--- src/rtl/cmp42_pkg.sv ---
// Shared definitions for the 4:2 compressor row: legal pipeline depths,
// the default constant-one lane mask of the 16x16 Booth tree, and the per-lane result type.
package cmp42_pkg;

   localparam int STAGES_MIN = 1;
   localparam int STAGES_MAX = 2;

   // Lanes that absorb the Booth sign-extension ones in the 16x16 tree
   localparam logic [15:0] BOOTH16_ONE_MASK = 16'hAAAA;

   typedef struct packed {
      logic sum;
      logic carry;
   } lane_res_t;

   function automatic bit stages_legal(input int stages);
      return (stages >= STAGES_MIN) && (stages <= STAGES_MAX);
   endfunction

endpackage

--- src/rtl/compressor_3_2.sv ---
// Full adder used as a 3:2 counter in both compressor layers.
module compressor_3_2 (
   input  logic a,
   input  logic b,
   input  logic c,
   output logic s,
   output logic co
);

   assign s  = a ^ b ^ c;
   assign co = (a & b) | (a & c) | (b & c);

endmodule

--- src/rtl/compressor_4_2_lane.sv ---
// One bit of the 4:2 row. Layer 1 and layer 2 have separate ports so the row
// can place a register between them; ONE_BIT forces the c input to constant 1.
module compressor_4_2_lane
   import cmp42_pkg::*;
#(
   parameter bit ONE_BIT = 1'b0
) (
   input  logic      a,
   input  logic      b,
   input  logic      c,
   output logic      s1,
   output logic      h,
   input  logic      l2_s1,
   input  logic      l2_d,
   input  logic      l2_ci,
   output lane_res_t res
);

   logic c_eff;
   logic sum_bit;
   logic carry_bit;

   assign c_eff = ONE_BIT ? 1'b1 : c;

   compressor_3_2 u_layer1 (
      .a  (a),
      .b  (b),
      .c  (c_eff),
      .s  (s1),
      .co (h)
   );

   compressor_3_2 u_layer2 (
      .a  (l2_s1),
      .b  (l2_d),
      .c  (l2_ci),
      .s  (sum_bit),
      .co (carry_bit)
   );

   assign res.sum   = sum_bit;
   assign res.carry = carry_bit;

endmodule

--- src/rtl/compressor_4_2_row_pipe.sv ---
// WIDTH-bit row of 4:2 compressors with a STAGES-deep valid/ready pipeline.
// Optional invariant checker on chk_err is built only when CMP42_ROW_CHECK_EN is defined.
module compressor_4_2_row_pipe
   import cmp42_pkg::*;
#(
   parameter int               WIDTH    = 16,
   parameter logic [WIDTH-1:0] ONE_MASK = '0,
   parameter int               STAGES   = 1
) (
   input  logic             sys_clk,
   input  logic             sys_rst_n,
   input  logic             in_valid,
   output logic             in_ready,
   input  logic [WIDTH-1:0] a,
   input  logic [WIDTH-1:0] b,
   input  logic [WIDTH-1:0] c,
   input  logic [WIDTH-1:0] d,
   input  logic             cin,
   output logic             out_valid,
   input  logic             out_ready,
   output logic [WIDTH-1:0] sum,
   output logic [WIDTH-1:0] carry,
   output logic             cout
`ifdef CMP42_ROW_CHECK_EN
   ,
   output logic             chk_err
`endif
);

   if (!stages_legal(STAGES)) begin : g_bad_stages
      $error("compressor_4_2_row_pipe: STAGES must be 1 or 2");
   end
   if (WIDTH < 2) begin : g_bad_width
      $error("compressor_4_2_row_pipe: WIDTH must be at least 2");
   end

   logic [WIDTH-1:0] s1;
   logic [WIDTH-1:0] h;
   logic [WIDTH-1:0] ci_l1;
   logic [WIDTH-1:0] l2_s1;
   logic [WIDTH-1:0] l2_d;
   logic [WIDTH-1:0] l2_ci;
   logic [WIDTH-1:0] sum_next;
   logic [WIDTH-1:0] carry_next;
   logic             cout_l2;
   logic             load_in;
   logic             load_out;
   logic             out_v_reg;
   logic             cout_reg;
   logic [WIDTH-1:0] sum_reg;
   logic [WIDTH-1:0] carry_reg;

   // Horizontal chain: each lane's layer-1 carry feeds layer 2 of the lane above
   assign ci_l1 = {h[WIDTH-2:0], cin};

   for (genvar gi = 0; gi < WIDTH; gi++) begin : g_lane
      lane_res_t res;

      compressor_4_2_lane #(
         .ONE_BIT (ONE_MASK[gi])
      ) u_lane (
         .a     (a[gi]),
         .b     (b[gi]),
         .c     (c[gi]),
         .s1    (s1[gi]),
         .h     (h[gi]),
         .l2_s1 (l2_s1[gi]),
         .l2_d  (l2_d[gi]),
         .l2_ci (l2_ci[gi]),
         .res   (res)
      );

      assign sum_next[gi]   = res.sum;
      assign carry_next[gi] = res.carry;
   end

   assign load_in = in_valid & in_ready;

   if (STAGES == 1) begin : g_one
      assign l2_s1    = s1;
      assign l2_d     = d;
      assign l2_ci    = ci_l1;
      assign cout_l2  = h[WIDTH-1];
      assign in_ready = ~out_v_reg | out_ready;
      assign load_out = load_in;
   end else begin : g_two
      logic             v0_reg;
      logic             cout0_reg;
      logic             ready0_next;
      logic [WIDTH-1:0] s1_reg;
      logic [WIDTH-1:0] d_reg;
      logic [WIDTH-1:0] ci_reg;

      assign ready0_next = ~out_v_reg | out_ready;
      assign in_ready    = ~v0_reg | ready0_next;
      assign load_out    = v0_reg & ready0_next;

      always_ff @(posedge sys_clk or negedge sys_rst_n) begin
         if (!sys_rst_n) begin
            v0_reg    <= 1'b0;
            cout0_reg <= 1'b0;
            s1_reg    <= '0;
            d_reg     <= '0;
            ci_reg    <= '0;
         end else begin
            if (load_in) begin
               v0_reg    <= 1'b1;
               cout0_reg <= h[WIDTH-1];
               s1_reg    <= s1;
               d_reg     <= d;
               ci_reg    <= ci_l1;
            end else if (load_out) begin
               v0_reg <= 1'b0;
            end
         end
      end

      assign l2_s1   = s1_reg;
      assign l2_d    = d_reg;
      assign l2_ci   = ci_reg;
      assign cout_l2 = cout0_reg;
   end

   // Result register: only loads on handoff, so a stalled beat stays put
   always_ff @(posedge sys_clk or negedge sys_rst_n) begin
      if (!sys_rst_n) begin
         out_v_reg <= 1'b0;
         cout_reg  <= 1'b0;
         sum_reg   <= '0;
         carry_reg <= '0;
      end else begin
         if (load_out) begin
            out_v_reg <= 1'b1;
            cout_reg  <= cout_l2;
            sum_reg   <= sum_next;
            carry_reg <= carry_next;
         end else if (out_ready) begin
            out_v_reg <= 1'b0;
         end
      end
   end

   assign out_valid = out_v_reg;
   assign sum       = sum_reg;
   assign carry     = carry_reg;
   assign cout      = cout_reg;

`ifdef CMP42_ROW_CHECK_EN
   logic [WIDTH-1:0] op_a;
   logic [WIDTH-1:0] op_b;
   logic [WIDTH-1:0] op_c;
   logic [WIDTH-1:0] op_d;
   logic             op_cin;
   logic [WIDTH:0]   lhs;
   logic [WIDTH:0]   rhs;
   logic             chk_reg;

   if (STAGES == 1) begin : g_op_direct
      assign op_a   = a;
      assign op_b   = b;
      assign op_c   = c | ONE_MASK;
      assign op_d   = d;
      assign op_cin = cin;
   end else begin : g_op_pipe
      always_ff @(posedge sys_clk or negedge sys_rst_n) begin
         if (!sys_rst_n) begin
            op_a   <= '0;
            op_b   <= '0;
            op_c   <= '0;
            op_d   <= '0;
            op_cin <= 1'b0;
         end else if (load_in) begin
            op_a   <= a;
            op_b   <= b;
            op_c   <= c | ONE_MASK;
            op_d   <= d;
            op_cin <= cin;
         end
      end
   end

   // Both sides wrap naturally at WIDTH+1 bits, which is the invariant's modulus
   assign lhs = {1'b0, op_a} + {1'b0, op_b} + {1'b0, op_c} + {1'b0, op_d}
              + {{WIDTH{1'b0}}, op_cin};
   assign rhs = {1'b0, sum_next} + {carry_next, 1'b0} + {cout_l2, {WIDTH{1'b0}}};

   always_ff @(posedge sys_clk or negedge sys_rst_n) begin
      if (!sys_rst_n) begin
         chk_reg <= 1'b0;
      end else if (load_out) begin
         chk_reg <= (lhs != rhs);
      end else if (out_ready) begin
         chk_reg <= 1'b0;
      end
   end

   assign chk_err = chk_reg;
`endif

endmodule
--- config.mk ---
export PLATFORM = ihp-sg13g2
export DESIGN_NAME = compressor_4_2_row_pipe
export DESIGN_NICKNAME = d
export VERILOG_FILES = /design/src/rtl/cmp42_pkg.sv /design/src/rtl/compressor_3_2.sv /design/src/rtl/compressor_4_2_lane.sv /design/src/rtl/compressor_4_2_row_pipe.sv
export SDC_FILE = /design/constraint.sdc
export NUM_CORES = 1
export LEC_CHECK = 0
export BUFFER_PORTS_ARGS = -buffer_cell sg13g2_buf_1
export CAP_MARGIN = 20
export CELL_PAD_IN_SITES_DETAIL_PLACEMENT = 0
export CELL_PAD_IN_SITES_GLOBAL_PLACEMENT = 1
export CORE_UTILIZATION = 39
export DETAILED_ROUTE_END_ITERATION = 8
export GPL_ROUTABILITY_DRIVEN = 0
export PLACE_DENSITY = 0.9
export SKIP_CTS_REPAIR_TIMING = 1
export SYNTH_ARGS = -nofsm -noshare
export SYNTH_HDL_FRONTEND = slang
export SYNTH_HIERARCHICAL = 1
export SYNTH_SLANG_ARGS = --single-unit
--- constraint.sdc ---
create_clock -name sys_clk -period 0.9 [get_ports sys_clk]
set_input_delay 0.045 -clock sys_clk [delete_from_list [all_inputs] [get_ports sys_clk]]
set_output_delay 0.045 -clock sys_clk [all_outputs]
set_load 0.03 [all_outputs]
==> results of run 1 <==
critical path, stage by stage:
cell and delay, ps:
dlygate4sd3_1 360, buf_1 80, nand2_2 50, buf_4 120, buf_1 100, mux2_1 170
synthesized netlist by cell type:
cell type	n
mux2_2	3
xnor2_1	64
a21oi_1	32
buf_8	3
nand2b_2	1
nand2b_1	1
buf_1	32
mux2_1	30
dfrbpq_1	34
nand2_2	1
nor2_1	64
metal layers:
metal   wire [microns]  vias to the layer above  part of all wire [%]  track usage (%)
Metal1               -                     1073                     -                -
Metal2            4500                      728                    57             13.9
Metal3            3340                        7                    42             8.95
Metal4              24                        0                  0.30                0
Metal5               0                        -                     0                0
final cells by class:
type | count | area share (%)
Multi-Input combinational cell | 196 | 45.3
Sequential cell | 34 | 32.5
Clock inverter | 6 | 0.637
Clock buffer | 10 | 2.69
Timing Repair Buffer | 121 | 18.9
power by group through the flow:
| stage | clock network (W) | logic [W] | registers (W) |
|---|---|---|---|
| after floorplan | 0 | 0.000742 | 0.00316 |
| after global placement | 0 | 0.00153 | 0.00276 |
| after detailed placement | 0 | 0.00156 | 0.00278 |
| after CTS | 0.000785 | 0.00157 | 0.00276 |
| after global routing | 0.000858 | 0.00168 | 0.00278 |
| final | 0.000762 | 0.00154 | 0.00275 |
logic make-up (layout without fill, tap and decap cells):
kind of cell           after synthesis  in the layout  share of synthesized area (%)
buffers and inverters               35            137                           7.06
AND/OR/NAND/NOR                     67             67                           11.6
AO/OA/AOI/OAI                       32             32                           6.77
flip-flops                          34             34                           38.8
XOR/XNOR                            64             64                           21.6
multiplexers                        33             33                           14.1
final timing paths:
path	slack (ps)	cells after the start	end
min in group asynchronous	150	1	sum[0]$_DFFE_PN0P_
max in group asynchronous	470	3	sum[2]$_DFFE_PN0P_
min reg2reg	320	1	carry[10]$_DFFE_PN0P_
max	80	6	carry[6]$_DFFE_PN0P_
max reg2reg	90	5	carry[6]$_DFFE_PN0P_
min	50	3	out_valid$_DFFE_PN0P_
metrics by stage:
stage	utilization, %	hold WS (ps)
after detailed placement	46.5	234
final	48.2	53.8
after global placement	46.5	228
after global routing	48.2	39.6
after CTS	48.1	0.487
after floorplan	-	142
==> reports/metrics.sh, run 1 <==
MAXSLEWVIOLCOUNT=0
NUMBER_OF_FILL_CELLS_IN_THE_LAYOUT=652
FIRST_ITER_VIOLATIONS=63
PSW_W=0.00140
VIAS_PER_CELL=4.93
N_ANTENNA_CELL=0
SYNTH_TOP_AREA_CELL='dfrbpq_1'
STD_CELL_ROWS=27
INITIAL_CORE_UTIL_PCT=40.4
NETLIST_TOP_CELLS_AREA='dfrbpq_1 (39%), xnor2_1 (22%), mux2_1 (13%)'
WORST_SETUP_PATH_STARTPOINT='in_valid'
FINAL_NET_COUNT=431
PORT_BUFFERS=103
WORST_PIN_SLEW_PS=202
CRITICAL_REGISTER_TO_REGISTER_PATH_STARTPOINT='out_valid$_DFFE_PN0P_'
WORST-PATH-MAX-FANOUT=7
TIMING.HOLD.WORST.START='out_ready'
YS_TYPES=11
PWR-SHARE-SEQ_PCT=54.4
MULTIINPUTGATEAREA_SQ_UM=2320
PERIOD_NEEDED_PS=822
TIMING.FINAL.HOLD_VIOLATIONS=0
FINAL_LAYOUT_SIZE_SUFFIX_GT1_SHARE_PCT=5.72
ANT_NETS=0
PLACED_AREA_SQ_UM=4940
CLOCK.FMAX_MHz=1220
ROUTED_LENGTH_PER_INSTANCE_MICRONS=21.4
MOSTFREQUENTLAYOUTCELL='buf_1'
PIN_COUNT_OF_THE_BIGGEST_NET_ENTERING_GLOBAL_ROUTING=9
WORST-ENDPOINT-REQUIRED_PS=1010
TIMING.SETUP.TNS_PS=0
LAYOUT_COMMON_CELLS='buf_1 (115), nor2_1 (64), xnor2_1 (64)'
SKEW_PS=4.98
FLOORPLAN.DIE.WIDTH_MICRONS=140
CRIT_PATH_DAT_PS=930
CORE-AREA_SQ_UM=10600
DRV_FANOUT=0
TOTALWIRELENGTH_MICRONS=7870
LAYOUT_WORST_PATH_CYCLE_SHARE_PCT=91.3
CLK_ROOT_BUFFER_CELL='buf_4'
FP.DIEAREA_SQ_UM=19600
FINAL-SEQ-AREA_SQ_UM=1670
NETSWITCHINGFRACTION_PCT=27.7
SETUP_WS_PS=78.0
CLK_PATH_BUF_DEPTH=2
POST-ROUTE-DRC-COUNT=0
LEAKAGE_COMPONENT_OF_THE_POWER_nW=367
SYNTH.FF_LATCH_COUNT=34
CRITPATHCAPTURETYPE='flop'
POWER_DENSITY_nW_PER_UM2=984
WORST_SKEW_PAIR.LATE_LATENCY_PS=220
SLEW_HEADROOM_PCT=92.0
GLOBALROUTEOVERFLOWTOTAL=0
IO-PIN-COUNT=104
WORST_SETUP_PATH_CATEGORY='in -> reg'
CLKTRANSATPATHREGS_PS=40
ANTENNA_FOUND_INITIAL=0
FP.DIEH_MICRONS=140
SYNTH.YOSYS.WARNINGS=51
IR_DROP_mV=14.8
RUN_STATUS='complete, no violations'
AREA_DELTA_SYNTH_FINAL_PCT=19.5
VIAS=1808
POWER_REPORT.INTERNAL_TOTAL_W=0.00365
NETLIST_INSTANCES=265
LAYOUT.CELLS.NON_FILLER=367
CLKPWRFRAC_PCT=15.1
CLOCK_TREE.HTREE_LEVEL_COUNT=3
NUMBER_OF_GLOBAL_ROUTE_VIAS_BEFORE_REPAIR=1908
DRT_FIRST_PASS_ITERS=4
CAP_VIOL_MAX_COUNT=0
TRITONCTS_NUM_SINKS=34
YOSYSTOPAREACELLSHARE_PCT=38.8
CTS_TREE='built'
GRT_PASS1_WL_MICRONS=12100
GRT_USAGE_PCT=5.57
RSZ_0062_RAISED_AFTER_GLOBAL_ROUTING='no'
DETAILEDPLACE.WORSTSLACK_PS=76.7
SYN_AVG_CELL_AREA_SQ_UM=16.2
NUMCTSBUFFERS=9
POST-PLACE-CELLS=350
PLACE.DETAILED.HPWL_MICRONS=6820
CRITPATHLAUNCHTYPE='input port'
SYN_AREA_SQ_UM=4290
FINALPOWER_W=0.00505
HP-CLASS='in -> reg'
FINAL_DESIGN_AREA_NO_FILL_SQ_UM=5130
SETUP_VIOL=0
SYNTHESIS.NETS=334
COMBPWRFRAC_PCT=30.5
TAPCELL.INSERTED=0
SYNTH_SEQ_AREA_SHARE_PCT=38.8
(Power assumes the default switching activity.)
==> run 2: changes to the inputs <==
--- a/config.mk
+++ b/config.mk
@@ -5,13 +5,13 @@
 export SDC_FILE = /design/constraint.sdc
 export NUM_CORES = 1
 export LEC_CHECK = 0
+export ABC_AREA = 1
 export BUFFER_PORTS_ARGS = -buffer_cell sg13g2_buf_1
 export CAP_MARGIN = 20
 export CELL_PAD_IN_SITES_DETAIL_PLACEMENT = 0
 export CELL_PAD_IN_SITES_GLOBAL_PLACEMENT = 1
 export CORE_UTILIZATION = 39
 export DETAILED_ROUTE_END_ITERATION = 8
-export GPL_ROUTABILITY_DRIVEN = 0
 export PLACE_DENSITY = 0.9
 export SKIP_CTS_REPAIR_TIMING = 1
 export SYNTH_ARGS = -nofsm -noshare
==> run 2 against run 1 <==
- area after synthesis rose by 19%
- critical path depth down 2
- cell count is 37% higher
- synthesized cell count up 52%
- die area up 14%
- routed wire length grew 26%
- setup slack about the same
- via count is 40% higher
- combinational power fell by 14%
==> reports/metrics.sh, run 2 <==
SLEW_HEADROOM_PCT=91.8
FLOORPLAN.DIE.WIDTH_MICRONS=150
PLACE.DETAILED.HPWL_MICRONS=8590
SYNTHESIS.NETS=473
CLOCK.FMAX_MHz=1220
SYNTH_TOP_AREA_CELL='dfrbpq_1'
CTS_TREE='built'
CLKPWRFRAC_PCT=16.7
SLACK_OF_THE_WORST_REG_TO_REG_PATH_PS=90
MAXSLEWVIOLCOUNT=0
WORST_SKEW_PAIR.LATE_LATENCY_PS=220
ANTENNA_FOUND_INITIAL=0
CRITPATHCAPTURETYPE='output port'
LEAKAGE_COMPONENT_OF_THE_POWER_nW=439
LAYOUT_WORST_PATH_CYCLE_SHARE_PCT=91.4
FINAL_LAYOUT_SIZE_SUFFIX_GT1_SHARE_PCT=16.5
ROUTED_LENGTH_PER_INSTANCE_MICRONS=19.7
CORE-AREA_SQ_UM=12500
WORST-ENDPOINT-REQUIRED_PS=850
VIAS_PER_CELL=5.01
GRT_PASS1_WL_MICRONS=16000
SYNTH.YOSYS.WARNINGS=51
PERIOD_NEEDED_PS=822
PLACED_AREA_SQ_UM=5710
POWER_REPORT.INTERNAL_TOTAL_W=0.00327
WORST_SETUP_PATH_CATEGORY='reg -> out'
TOTALWIRELENGTH_MICRONS=9930
AREA_DELTA_SYNTH_FINAL_PCT=15.2
LAYOUT.CELLS.NON_FILLER=504
PIN_COUNT_OF_THE_BIGGEST_NET_ENTERING_GLOBAL_ROUTING=9
NETLIST_TOP_CELLS_AREA='dfrbpq_1 (33%), nand2_1 (15%), nand2_2 (13%)'
YS_TYPES=12
POWER_DENSITY_nW_PER_UM2=773
FINAL_DESIGN_AREA_NO_FILL_SQ_UM=5900
COMBPWRFRAC_PCT=28.9
GRT_USAGE_PCT=6.22
FINAL_NET_COUNT=569
STD_CELL_ROWS=29
SYN_AREA_SQ_UM=5120
LAYOUT_COMMON_CELLS='buf_1 (116), nand2_1 (105), nand2_2 (60)'
ANT_NETS=0
TAPCELL.INSERTED=0
DRV_FANOUT=0
CLKTRANSATPATHREGS_PS=40
SKEW_PS=3.59
NUMCTSBUFFERS=9
RUN_STATUS='complete, no violations'
SYNTH_TOP_CELLS_BY_COUNT='nand2_1 (105), nand2_2 (60), buf_1 (35), dfrbpq_1 (34), nand3_1 (33)'
NETLIST_INSTANCES=404
INITIAL_CORE_UTIL_PCT=40.9
RSZ_0062_RAISED_AFTER_GLOBAL_ROUTING='no'
CRIT_PATH_DAT_PS=780
CLOCK_TREE.HTREE_LEVEL_COUNT=3
TIMING.SETUP.TNS_PS=0
CLK_ROOT_BUFFER_CELL='buf_4'
VIAS=2525
FIRST_ITER_VIOLATIONS=126
IR_DROP_mV=14.3
SYNTHFLOPTYPE='dfrbpq_1'
TRITONCTS_NUM_SINKS=34
SETUP_VIOL=0
WORST-PATH-MAX-FANOUT=8
PSW_W=0.00129
POST-PLACE-CELLS=489
NETSWITCHINGFRACTION_PCT=28.3
PWR-SHARE-SEQ_PCT=54.5
WHS_PS=90.6
WORST_PIN_SLEW_PS=204
FP.DIEAREA_SQ_UM=22400
IO-PIN-COUNT=104
HP-CLASS='in -> reg'
HOLD_PATH_DEPTH=5
PORT_BUFFERS=103
POST-ROUTE-DRC-COUNT=0
SYNTHMOSTINSTANTIATEDCELL='nand2_1'
SYNTH_SEQ_AREA_SHARE_PCT=32.5
CRITPATHLAUNCHTYPE='flop'
TIMING.FINAL.HOLD_VIOLATIONS=0
CAP_VIOL_MAX_COUNT=0
YOSYSTOPAREACELLSHARE_PCT=32.5
CLK_PATH_BUF_DEPTH=2
N_ANTENNA_CELL=0
PLACE.GP.CONGESTION=0.523
FP.DIEH_MICRONS=150
R2R_CELLS=5
SYNTH.FF_LATCH_COUNT=34
MOSTFREQUENTLAYOUTCELL='buf_1'
NUMBER_OF_GLOBAL_ROUTE_VIAS_BEFORE_REPAIR=2692
SYN_AVG_CELL_AREA_SQ_UM=12.7
GLOBALROUTEOVERFLOWTOTAL=0
DRT_FIRST_PASS_ITERS=4
[run 2: changes by cell type after synthesis, moves of 32 or more]
cell	delta
nand2_1	+105
nor2b_1	+32
nand3_1	+33
or2_1	+32
nand2_2	+59
xnor2_1	-32
nor2_1	-64
[run 2: final timing paths]
check | start | to
setup / recovery | out_valid$_DFFE_PN0P_ | in_ready
hold / removal | d[13] | sum[13]$_DFFE_PN0P_
setup reg to reg | out_valid$_DFFE_PN0P_ | sum[4]$_DFFE_PN0P_
hold reg to reg | cout$_DFFE_PN0P_ | cout$_DFFE_PN0P_
max in group asynchronous | sys_rst_n | carry[1]$_DFFE_PN0P_
min in group asynchronous | sys_rst_n | carry[10]$_DFFE_PN0P_
[run 2: through the flow]
step / util, % / setup slack (ps) / power [W]
2_1_floorplan: - / 95.9 / 0.00348
3_3_place_gp: 45.6 / 49.5 / 0.00379
3_5_place_dp: 45.6 / -10.4 / 0.00383
4_1_cts: 46.9 / -90.5 / 0.00460
5_1_grt: 47.1 / 6.79 / 0.00480
6_report: 47.1 / 77.5 / 0.00456
[run 2: worst max-delay path, cell delays in order (launching register included)]
cell and delay, ps:
dfrbpq_2 190, nand2_2 70, buf_8 100, buf_4 90, buf_4 100
[run 2: cell type report]
type	count	area [sq um]
Clock buffer	9	131
Clock inverter	6	32.7
Fill cell	802	6620
Inverter	1	7.26
Multi-Input combinational cell	326	3050
Sequential cell	34	1670
Timing Repair Buffer	128	1010
[run 2: per-layer routing]
layer | track usage (%) | wire (microns) | vias to the layer above
Metal1 | - | - | 1474
Metal2 | 16.2 | 5700 | 1034
Metal3 | 9.41 | 4170 | 17
Metal4 | 0 | 64 | 0
Metal5 | 0 | 0 | -
[run 2: logic make-up after synthesis]
kind of cell	share of synthesized area (%)
AO/OA/AOI/OAI	5.67
buffers and inverters	7.93
XOR/XNOR	9.07
AND/OR/NAND/NOR	44.8
flip-flops	32.5
[run 2: power groups by stage]
stage	Combinational, W	Sequential [W]	Clock, W
after floorplan	0.000737	0.00275	0
after global placement	0.00129	0.00250	0
after detailed placement	0.00132	0.00251	0
after CTS	0.00133	0.00249	0.000777
after global routing	0.00146	0.00251	0.000836
final	0.00132	0.00248	0.000759
==> run 3: changes to the inputs <==
--- a/config.mk
+++ b/config.mk
@@ -7,7 +7,7 @@
 export LEC_CHECK = 0
 export ABC_AREA = 1
 export BUFFER_PORTS_ARGS = -buffer_cell sg13g2_buf_1
-export CAP_MARGIN = 20
+export CAP_MARGIN = 15
 export CELL_PAD_IN_SITES_DETAIL_PLACEMENT = 0
 export CELL_PAD_IN_SITES_GLOBAL_PLACEMENT = 1
 export CORE_UTILIZATION = 39
==> constraint.sdc (replaced) <==
create_clock -name sys_clk -period 0.8 [get_ports sys_clk]
set_input_delay 0.04 -clock sys_clk [delete_from_list [all_inputs] [get_ports sys_clk]]
set_output_delay 0.04 -clock sys_clk [all_outputs]
set_load 0.03 [all_outputs]
==> run 3 against run 2 <==
- core utilization up 0.55 points
- die area did not move
- clock skew decreased by 1.7 ps
- cell count is 0.20% lower
- clock power up 8.0%
- power rose by 12%
- flip-flop and latch count did not move
- sequential power up 13%
- combinational power grew 13%
==> reports/metrics.sh, run 3 (synthesis results as in run 2) <==
WORST_SKEW_PAIR.LATE_LATENCY_PS=220
FIRST_ITER_VIOLATIONS=73
CORE-AREA_SQ_UM=12500
CLKTRANSATPATHREGS_PS=40
POWER_DENSITY_nW_PER_UM2=856
LAYOUT_WORST_PATH_CYCLE_SHARE_PCT=92.6
TOTALWIRELENGTH_MICRONS=9410
ANT_NETS=0
LEAKAGE_COMPONENT_OF_THE_POWER_nW=437
POST-ROUTE-DRC-COUNT=0
RUN_STATUS='complete, no violations'
WORST_PIN_SLEW_PS=203
DRV_FANOUT=0
STD_CELL_ROWS=29
INITIAL_CORE_UTIL_PCT=40.9
CLK_PATH_BUF_DEPTH=2
TAPCELL.INSERTED=0
ANTENNA_FOUND_INITIAL=0
CLK_ROOT_BUFFER_CELL='buf_4'
POST-PLACE-CELLS=488
CLOCK_TREE.HTREE_LEVEL_COUNT=3
VIAS=2463
NUMBER_OF_GLOBAL_ROUTE_VIAS_BEFORE_REPAIR=2572
WORST-ENDPOINT-REQUIRED_PS=900
SETUP_VIOL=0
N_ANTENNA_CELL=0
PLACED_AREA_SQ_UM=5790
FLOORPLAN.DIE.WIDTH_MICRONS=150
SKEW_PS=1.91
PLACE.GP.CONGESTION=0.538
LAYOUT_COMMON_CELLS='buf_1 (108), nand2_1 (105), nand2_2 (60)'
GRT_USAGE_PCT=5.64
NUMCTSBUFFERS=9
METAL2WIRELENGTH_MICRONS=5260
IR_DROP_mV=13.8
PERIOD_NEEDED_PS=741
CTS_TREE='built'
PLACE.DETAILED.HPWL_MICRONS=8320
PIN_COUNT_OF_THE_BIGGEST_NET_ENTERING_GLOBAL_ROUTING=9
HIGHEST_LAYER='Metal4'
TRITONCTS_NUM_SINKS=34
DRT_FIRST_PASS_ITERS=4
TIMING.FINAL.HOLD_VIOLATIONS=0
FP.DIEH_MICRONS=150
SLEW_HEADROOM_PCT=91.9
FINAL_DESIGN_AREA_NO_FILL_SQ_UM=5970
ROUTED_LENGTH_PER_INSTANCE_MICRONS=18.7
IO-PIN-COUNT=104
CRIT_PATH_DAT_PS=840
WORST_SETUP_PATH_CATEGORY='reg -> reg'
CAP_VIOL_MAX_COUNT=0
CRITPATHLAUNCHTYPE='flop'
MOSTFREQUENTLAYOUTCELL='buf_1'
FINALPOWER_W=0.00511
FINAL_LAYOUT_SIZE_SUFFIX_GT1_SHARE_PCT=17.9
PORT_BUFFERS=103
HP-CLASS='in -> reg'
CRITPATHCAPTURETYPE='flop'
AREA_DELTA_SYNTH_FINAL_PCT=16.5
MAXSLEWVIOLCOUNT=0
VIAS_PER_CELL=4.90
FP.DIEAREA_SQ_UM=22400
ROUTED-WL-METAL4_MICRONS=41
CLOCK.FMAX_MHz=1350
NUMBER_OF_FILL_CELLS_IN_THE_LAYOUT=784
FINAL_NET_COUNT=568
DETAILROUTE.WIRELENGTH.METAL3_MICRONS=4110
GLOBALROUTEOVERFLOWTOTAL=0
LAYOUT.CELLS.NON_FILLER=503
WORST-PATH-MAX-FANOUT=6
GRT_PASS1_WL_MICRONS=14600
run 3: cell count changes in the layout (fill, tap and decap cells not counted), sizes merged:
| cell | delta |
|---|---|
| buf | -1 |
run 3: worst paths after layout:
| kind | from | to | slack, ps | cells past startpoint |
|---|---|---|---|---|
| worst max-delay path | out_valid$_DFFE_PN0P_ | carry[8]$_DFFE_PN0P_ | 60 | 5 |
| worst min-delay path | out_ready | out_valid$_DFFE_PN0P_ | 40 | 4 |
| worst max register to register | out_valid$_DFFE_PN0P_ | carry[8]$_DFFE_PN0P_ | 60 | 5 |
| worst min register to register | sum[6]$_DFFE_PN0P_ | sum[6]$_DFFE_PN0P_ | 290 | 2 |
| max in group asynchronous | sys_rst_n | sum[10]$_DFFE_PN0P_ | 430 | 3 |
| min in group asynchronous | sys_rst_n | carry[14]$_DFFE_PN0P_ | 160 | 1 |
run 3: power by group:
group	internal [W]	switching, W	total (W)
Sequential	0.00268	0.000122	0.00280
Clock	0.000434	0.000386	0.000820
Combinational	0.000592	0.000899	0.00149
run 3: cell type report:
cell class / count / area, sq um / share of cell area [%]
clock buffer: 9 / 131 / 2.19
timing repair buffer: 127 / 1080 / 18.1
inverter: 1 / 7.26 / 0.122
sequential: 34 / 1670 / 27.9
multi-input combinational: 326 / 3050 / 51.1
clock inverter: 6 / 32.7 / 0.547
run 3: per-layer routing:
layer   global-route usage [%]  vias to the layer above
Metal4                       0                        0
Metal1                       -                     1471
Metal2                    13.8                      980
Metal5                       0                        -
Metal3                    9.26                       12
run 3: per-stage QoR:
stage / util, % / TNS (ps) / hold slack [ps] / setup slack [ps]
global placement: 46.2 / -678 / 262 / -39.9
detailed placement: 46.2 / -1670 / 267 / -106
CTS: 47.5 / -31.1 / 32.2 / -31.1
finish: 47.7 / 0 / 44.1 / 58.9
floorplan: - / 0 / 137 / 42.0
global route: 47.7 / -2.78 / 49.7 / -2.78
run 3: worst max-delay path, cell delays in order, from the launching register on:
cell and delay, ps:
dfrbpq_2 190, nand2_2 60, buf_4 120, buf_1 100, nand3_1 100, nand2_2 50
